==> config.mk <==
export PLATFORM = ihp-sg13g2
export DESIGN_NAME = csr_diff_shadow
export DESIGN_NICKNAME = d
export VERILOG_FILES = /design/src/rtl/csr_diff_shadow.sv
export SDC_FILE = /design/constraint.sdc
export NUM_CORES = 2
export LEC_CHECK = 0
export BUFFER_PORTS_ARGS = -buffer_cell sg13g2_buf_2
export CORE_MARGIN = 20
export CORE_UTILIZATION = 60
export DETAILED_ROUTE_END_ITERATION = 6
export GPL_TIMING_DRIVEN = 0
export PLACE_DENSITY = 0.88
export SLEW_MARGIN = 20
export SYNTH_ARGS = -nofsm -noshare
export SYNTH_HDL_FRONTEND = slang
export SYNTH_SLANG_ARGS = --single-unit
==> constraint.sdc <==
create_clock -name clock -period 28.7 [get_ports clock]
set_input_delay 1.435 -clock clock [delete_from_list [all_inputs] [get_ports clock]]
set_output_delay 1.435 -clock clock [all_outputs]
set_load 0.03 [all_outputs]
==> src/rtl/csr_diff_shadow.sv <==
// Difftest shadow of the M-mode CSRs and privilege level, fed through a small event FIFO.
// Optional feature: define CSR_DIFF_BYPASS_EN to apply an event directly when the FIFO is empty.
module csr_diff_shadow #(
    parameter int          HARTID      = 0,
    parameter int          FIFO_DEPTH  = 4,
    parameter logic [63:0] MSTATUS_RST = 64'h0000000a00000000
) (
    input  logic                           clock,
    input  logic                           reset,
    input  logic                           ev_valid,
    output logic                           ev_ready,
    input  logic                           ev_kind,
    input  logic [11:0]                    ev_addr,
    input  logic [63:0]                    ev_data,
    input  logic                           hold,
    input  logic [63:0]                    mip_in,
    output logic [1:0]                     priv,
    output logic [75:0]                    mstatus,
    output logic [75:0]                    mepc,
    output logic [75:0]                    mtval,
    output logic [75:0]                    mscratch,
    output logic [75:0]                    mcause,
    output logic [75:0]                    mtvec,
    output logic [75:0]                    mie,
    output logic [75:0]                    mip,
    output logic [31:0]                    hartid,
    output logic [$clog2(FIFO_DEPTH):0]    level
);
    localparam int AW = $clog2(FIFO_DEPTH);
    localparam int LW = AW + 1;

    typedef struct packed {
        logic        kind;
        logic [11:0] addr;
        logic [63:0] data;
    } ev_t;

    ev_t          mem_q [FIFO_DEPTH];
    ev_t          mem_d [FIFO_DEPTH];
    logic [AW-1:0] wr_ptr_q, wr_ptr_d, rd_ptr_q, rd_ptr_d;
    logic [LW-1:0] count_q, count_d;
    logic [63:0]  mstatus_q, mstatus_d, mie_q, mie_d, mtvec_q, mtvec_d, mscratch_q, mscratch_d;
    logic [63:0]  mepc_q, mepc_d, mcause_q, mcause_d, mtval_q, mtval_d, mip_q, mip_d;
    logic [1:0]   priv_q, priv_d;

    logic full_s, empty_s, push_s, pop_s, bypass_s, enq_s, apply_s;
    ev_t  in_ev_s, apply_ev_s;

    // FIFO control, event selection and shadow next-state
    always_comb begin
        full_s   = (count_q == LW'(FIFO_DEPTH));
        empty_s  = (count_q == {LW{1'b0}});
        push_s   = ev_valid && !full_s;
        pop_s    = !hold && !empty_s;
`ifdef CSR_DIFF_BYPASS_EN
        bypass_s = push_s && empty_s && !hold;
`else
        bypass_s = 1'b0;
`endif
        enq_s    = push_s && !bypass_s;
        apply_s  = pop_s || bypass_s;
        in_ev_s  = '{kind: ev_kind, addr: ev_addr, data: ev_data};
        if (pop_s) begin
            apply_ev_s = mem_q[rd_ptr_q];
        end else begin
            apply_ev_s = in_ev_s;
        end

        mem_d = mem_q;
        if (enq_s) begin
            mem_d[wr_ptr_q] = in_ev_s;
        end else begin
            mem_d[wr_ptr_q] = mem_q[wr_ptr_q];
        end
        wr_ptr_d = enq_s ? wr_ptr_q + AW'(1) : wr_ptr_q;
        rd_ptr_d = pop_s ? rd_ptr_q + AW'(1) : rd_ptr_q;
        case ({enq_s, pop_s})
            2'b10:   count_d = count_q + LW'(1);
            2'b01:   count_d = count_q - LW'(1);
            default: count_d = count_q;
        endcase

        mstatus_d  = mstatus_q;
        mie_d      = mie_q;
        mtvec_d    = mtvec_q;
        mscratch_d = mscratch_q;
        mepc_d     = mepc_q;
        mcause_d   = mcause_q;
        mtval_d    = mtval_q;
        priv_d     = priv_q;
        mip_d      = hold ? mip_q : mip_in;
        // mip is tracked from mip_in, so writes to 0x344 are consumed with no effect
        if (apply_s && !apply_ev_s.kind) begin
            case (apply_ev_s.addr)
                12'h300: mstatus_d  = apply_ev_s.data;
                12'h304: mie_d      = apply_ev_s.data;
                12'h305: mtvec_d    = apply_ev_s.data;
                12'h340: mscratch_d = apply_ev_s.data;
                12'h341: mepc_d     = apply_ev_s.data;
                12'h342: mcause_d   = apply_ev_s.data;
                12'h343: mtval_d    = apply_ev_s.data;
                default: mstatus_d  = mstatus_q;
            endcase
        end else if (apply_s && (apply_ev_s.data[1:0] != 2'b10)) begin
            priv_d = apply_ev_s.data[1:0];
        end else begin
            priv_d = priv_q;
        end
    end

    // State registers: FIFO storage, pointers and shadow CSRs
    always_ff @(posedge clock or posedge reset) begin
        if (reset) begin
            for (int i = 0; i < FIFO_DEPTH; i++) begin
                mem_q[i] <= '0;
            end
            wr_ptr_q   <= {AW{1'b0}};
            rd_ptr_q   <= {AW{1'b0}};
            count_q    <= {LW{1'b0}};
            mstatus_q  <= MSTATUS_RST;
            mie_q      <= 64'h0;
            mtvec_q    <= 64'h0;
            mscratch_q <= 64'h0;
            mepc_q     <= 64'h0;
            mcause_q   <= 64'h0;
            mtval_q    <= 64'h0;
            mip_q      <= 64'h0;
            priv_q     <= 2'b11;
        end else begin
            mem_q      <= mem_d;
            wr_ptr_q   <= wr_ptr_d;
            rd_ptr_q   <= rd_ptr_d;
            count_q    <= count_d;
            mstatus_q  <= mstatus_d;
            mie_q      <= mie_d;
            mtvec_q    <= mtvec_d;
            mscratch_q <= mscratch_d;
            mepc_q     <= mepc_d;
            mcause_q   <= mcause_d;
            mtval_q    <= mtval_d;
            mip_q      <= mip_d;
            priv_q     <= priv_d;
        end
    end

    assign ev_ready = !full_s;
    assign level    = count_q;
    assign priv     = priv_q;
    assign hartid   = 32'(HARTID);
    assign mstatus  = {12'h300, mstatus_q};
    assign mie      = {12'h304, mie_q};
    assign mtvec    = {12'h305, mtvec_q};
    assign mscratch = {12'h340, mscratch_q};
    assign mepc     = {12'h341, mepc_q};
    assign mcause   = {12'h342, mcause_q};
    assign mtval    = {12'h343, mtval_q};
    assign mip      = {12'h344, mip_q};
endmodule

### Word level (Yosys, flattened, before mapping)

Cells that the tools add are included.

| word-level totals | value |
|---|---|
| word-level logic and storage cells | 77 |
| output and inout port bits | 646 |
| flip-flop bits (word level) | 829 |
| bits of input ports | 145 |

| operators by class | value |
|---|---|
| reduce and logical (&&, ||, !) cells | 19 |
| eq/ne operators | 11 |
| add/sub/neg operators | 4 |
| muxes and demuxes | 13 |
| order comparisons | 3 |
| bitwise operators | 3 |

Operator list:

| operator | number |
|---|---|
| 308-bit bitwise mux | 2 |
| 77-bit two-way mux | 6 |
| 77-bit binary-select mux with 2-bit select | 2 |
| 308-bit two-way mux | 1 |
| 77-bit demux with 2-bit select | 1 |
| 12-bit by 10-bit == test with 1-bit output (second input constant) | 7 |
| 2-bit AND reduction | 8 |
| 3-bit greater-or-equal comparator (second input constant) | 2 |
| 2-bit NOT with 3-bit output | 2 |
| 3-bit case mux with 2 select lines | 1 |
| 1-bit logical AND | 5 |
| 2-bit by 1-bit adder with 2-bit output (second input constant) | 2 |
| 1-bit logical NOT | 4 |
| 3-bit by 1-bit adder with 3-bit output (second input constant) | 1 |
| 3-bit == test (second input constant) | 1 |
| 3-bit logical NOT | 1 |
| 3-bit by 1-bit less-than comparator with 1-bit output (second input constant) | 1 |
| 3-bit by 1-bit subtractor with 3-bit output (second input constant) | 1 |
| 2-bit by 1-bit == test with 1-bit output (second input constant) | 1 |
| 2-bit == test (second input constant) | 1 |
| 2-bit inequality test (second input constant) | 1 |
| 2-bit nonzero test | 1 |
| 1-bit NOT | 1 |

### Depth between registers and ports, before layout

| logic depth | value |
|---|---|
| depth in word-level cells | 9 |
| depth in mapped cells | 10 |
| mapped depth without buffers | 6 |

### Worst setup path before layout

Ideal clock, no wire load.

| timing | value |
|---|---|
| kind | input port to flip-flop |
| start point | in hold |
| end point | reg mtvec_q[0] |
| data required time | 28.581 ns |
| setup slack | 26.084 ns |
| buffers on the path | 4 |
| library setup time | 0.119 ns |
| data arrival time | 2.496 ns |
| stages on the path | 9 |
| path through | buf_1 > or2_1 > buf_2 > a221oi_1 > o21ai_1 > or2_1 > buf_16 > buf_16 > mux2_1 |

| on the way | value |
|---|---|
| word-level cells in the longest chain between the ends | 6 |
| elaborated cells on any way between the ends | 7 |
| classes of those cells | eq/ne (1); mux (1); reduce/logical (5) |

Ends and longest elaborated chain:

| element | line | RTL |
|---|---|---|
| start, declared | 15 | `input logic hold,` |
| 1-bit logical NOT * | 54 | `pop_s = !hold && !empty_s;` |
| 1-bit logical AND * | 54 |  |
| branches (longest 4 deep; another with 77-bit two-way mux) | n/a |  |
| end signal, assigned | 136 | `mtvec_q <= mtvec_d;` |
| end, declared | 42 | `logic [63:0] mstatus_q, mstatus_d, mie_q, mie_d, mtvec_q, mtvec_d, mscratch_q, mscratch_d;` |

Every way passes the cells marked *.
A chain may end at the register's enable or synchronous reset.

### Worst setup path in the final report

| timing | value |
|---|---|
| start point | in hold |
| end point | reg mcause_q[25] |

| on the way | value |
|---|---|
| word-level cells in the longest chain between the ends | 6 |
| elaborated cells on any way between the ends | 7 |
| classes of those cells | eq/ne (1); mux (1); reduce/logical (5) |

Ends and longest elaborated chain:

| element | line | RTL |
|---|---|---|
| 1-bit logical NOT * | 54 |  |
| 1-bit logical AND * | 54 |  |
| branches (longest 4 deep; another with 77-bit two-way mux) | n/a |  |
| end signal, assigned | 139 | `mcause_q <= mcause_d;` |
| end, declared | 43 | `logic [63:0] mepc_q, mepc_d, mcause_q, mcause_d, mtval_q, mtval_d, mip_q, mip_d;` |

Marked as above.

==> flow_summary.yaml <==
timing:
  slew_headroom_pct: 60.0
  drv_fanout: 1
  report.final.hold_viol_count: 0
  fmax_mhz: 251
  final.setup.worst_slack_ps: 24710
  hold_slack_ps: 313
  finalSetupTns_ps: 0
  fin_crit_ps: 3990
  period_share_pct: 13.9
  setup_viol: 0
  rsz0062_at_grt: "false"
  clock_skew_ps: 13.7
  worst_pin_slew_ps: 1000
  slew_viol_final: 0
cts:
  cts_buffers: 121
  cts_setup_buffers: 0
  cts.sinks: 829
  clock_latency_ps: 350
  cts_tree: "built"
  path_clk_slew_ps: 20
  clockBufferDepth: 3
  cts_resized: 0
  htreeDepth: 4
  clockRootBuffer: "buf_16"
  cts.hold.buffers_added: 0
grt:
  grt_max_degree: 17
  first_global_vias: 26000
  grt_pass1_wl_um: 237000
  track_usage_pct: 14.7
  antenna_found_initial: 0
  grt.overflow.total: 0
synthesis:
  synth.area.top_cells: "dfrbpq_1, mux2_1, mux4_1"
  synth-warning-count: 1
  synth_cell_type_count: 32
  syn_avg_cell_area_um2: 28.8
  synth_flop_cell: "dfrbpq_1"
  netlist_instances: 2372
  synth_top_area_cell: "dfrbpq_1"
  netlist_area_um2: 68400
  ys_seq_area_share_pct: 59.3
  netlist.area_leader.share_pct: 59.3
  ys_ff_latch: 829
layout:
  layout-drive-gt1-share_pct: 24.7
  final-seq-area_um2: 40600
  antenna_cells: 0
  utilization_pct: 74.2
  area_growth_pct: 21.7
  multi_input_area_um2: 23800
  fin_nets: 3712
  stdcell_area_um2: 83300
  n_fill_cell: 3959
floorplanning:
  rows: 88
  die_area_um2: 143000
  initial_utilization_pct: 61.0
  die_h_um: 378
  tapCellCount: 0
  design.portCount: 791
  core_area_um2: 112000
  fp.dieW_um: 378
setup_path:
  worstReg2RegStart: "rd_ptr_q[0]"
  cp-start-kind: "input port"
  end_kind: "register"
  crit_type: "input port to register"
  cp-startpoint: "hold"
  critPathMaxFanout: 8
  required_ps: 28930
  worstPathArrival_ps: 4220
job:
  max_cap_viol_count: 0
routing:
  wl_per_cell_um: 46.8
  drt_wl_total_um: 167000
  vias: 24800
  drtAntennaViolNets: 0
  firstDrtPassIters: 5
  drt-initial-drc-count: 1572
  route.detailed.drc: 0
  via_per_inst: 6.94
power:
  powerDensity_nw_per_um2: 50.2
  vdd_ir_drop_max_v: 0.00133
  power_leakage_nw: 2610
status:
  status: "finished with violations"
  violations: "fanout limit"
worst_hold_path:
  min_path_type: "register to register"
  hold_start: "mem_q[68]"
placed_design:
  dp_hpwl_um: 128000
  port_buffers: 661
  place.gp.congestion: 0.596
  place_ws_ps: 24370
  dpl_cell_area_um2: 77400
[power by group]
group          internal (mW)  switching (mW)  total (mW)
Clock                  0.654           0.340       0.996
Sequential              1.92           0.127        2.05
Combinational          0.618           0.519        1.14
[flip-flops by register name, indices dropped and copies added, names as in the netlist, 3 cells and up]
| register | cells |
|---|---|
| mie_q | 64 |
| mip_q | 64 |
| mepc_q | 64 |
| mstatus_q | 64 |
| mscratch_q | 64 |
| mtval_q | 64 |
| level | 3 |
| mcause_q | 64 |
| mtvec_q | 64 |
| mem_q | 308 |
[metal layers]
layer,global-route usage (%),share of wire (%),wire [um]
Metal3,21.6,41,69100
Metal2,38.6,55,92800
Metal4,0.350,3.0,5020
Metal5,0.0880,0.18,307
[synth_stat cells (all sizes together), types with 3 or more instances]
master / count
or4: 3
nor3: 5
dfrbpq: 829
nand2: 6
xnor2: 6
nand4: 5
inv: 16
or2: 3
o21ai: 6
mux2: 962
a21oi: 4
nor2b: 4
nor2: 19
buf: 343
mux4: 147
[path summary, 6_finish.rpt]
check | slack (ps) | end | cells after the start
max in group asynchronous | 25750 | mip_q[32] | 8
max | 24710 | mcause_q[25] | 12
min reg2reg | 310 | mem_q[68] | 2
max reg2reg | 25460 | mcause_q[25] | 12
min in group asynchronous | 1790 | mem_q[77] | 4
min | 310 | mem_q[68] | 2
[critical path, cell delays in order]
cell     delay, ps
buf_1          160
nor2_1         120
buf_2          150
buf_1          280
mux2_1         190
o21ai_1        130
nor2_2         110
buf_8          110
buf_1          680
buf_16         240
buf_1          320
mux2_1         270
[cells by family (layout without fill, tap and decap cells)]
family	Yosys count	count (layout)	synth area share [%]
buffers and inverters	359	1435	5.88
other	2	128	0.0212
DFF	829	829	59.3
AOI/OAI and AO/OA	13	13	0.194
xor gates and xnor gates	7	7	0.148
muxes	1109	1109	33.7
and+or+nand+nor	53	53	0.724
[metrics by stage]
stage,total power [mW],cells
final,4.18,3574
after global routing,4.30,3574
after CTS,4.16,3574
after detailed placement,3.17,3444
after global placement,3.18,3159
after floorplan,2.94,2498
[layout by cell type, fill, tap and decap left out, drive strengths merged, types with 3 or more instances in the layout]
master,instances
mux4,147
or4,3
mux2,962
nand2,6
inv,16
tielo,99
nor2,19
nor3,5
a21oi,4
o21ai,6
dfrbpq,829
or2,3
tiehi,29
nand4,5
xnor2,6
buf,1419
nor2b,4
[final cells by class]
type / count / area share, %
tie cells: 128 / 1.12
plain buffers: 343 / 4.72
repair buffers: 946 / 9.68
flip-flops and latches: 829 / 48.8
clock buffers: 130 / 7.05
multi-input cells: 1182 / 28.6
inverters: 16 / 0.109
(Power assumes the default switching activity.)
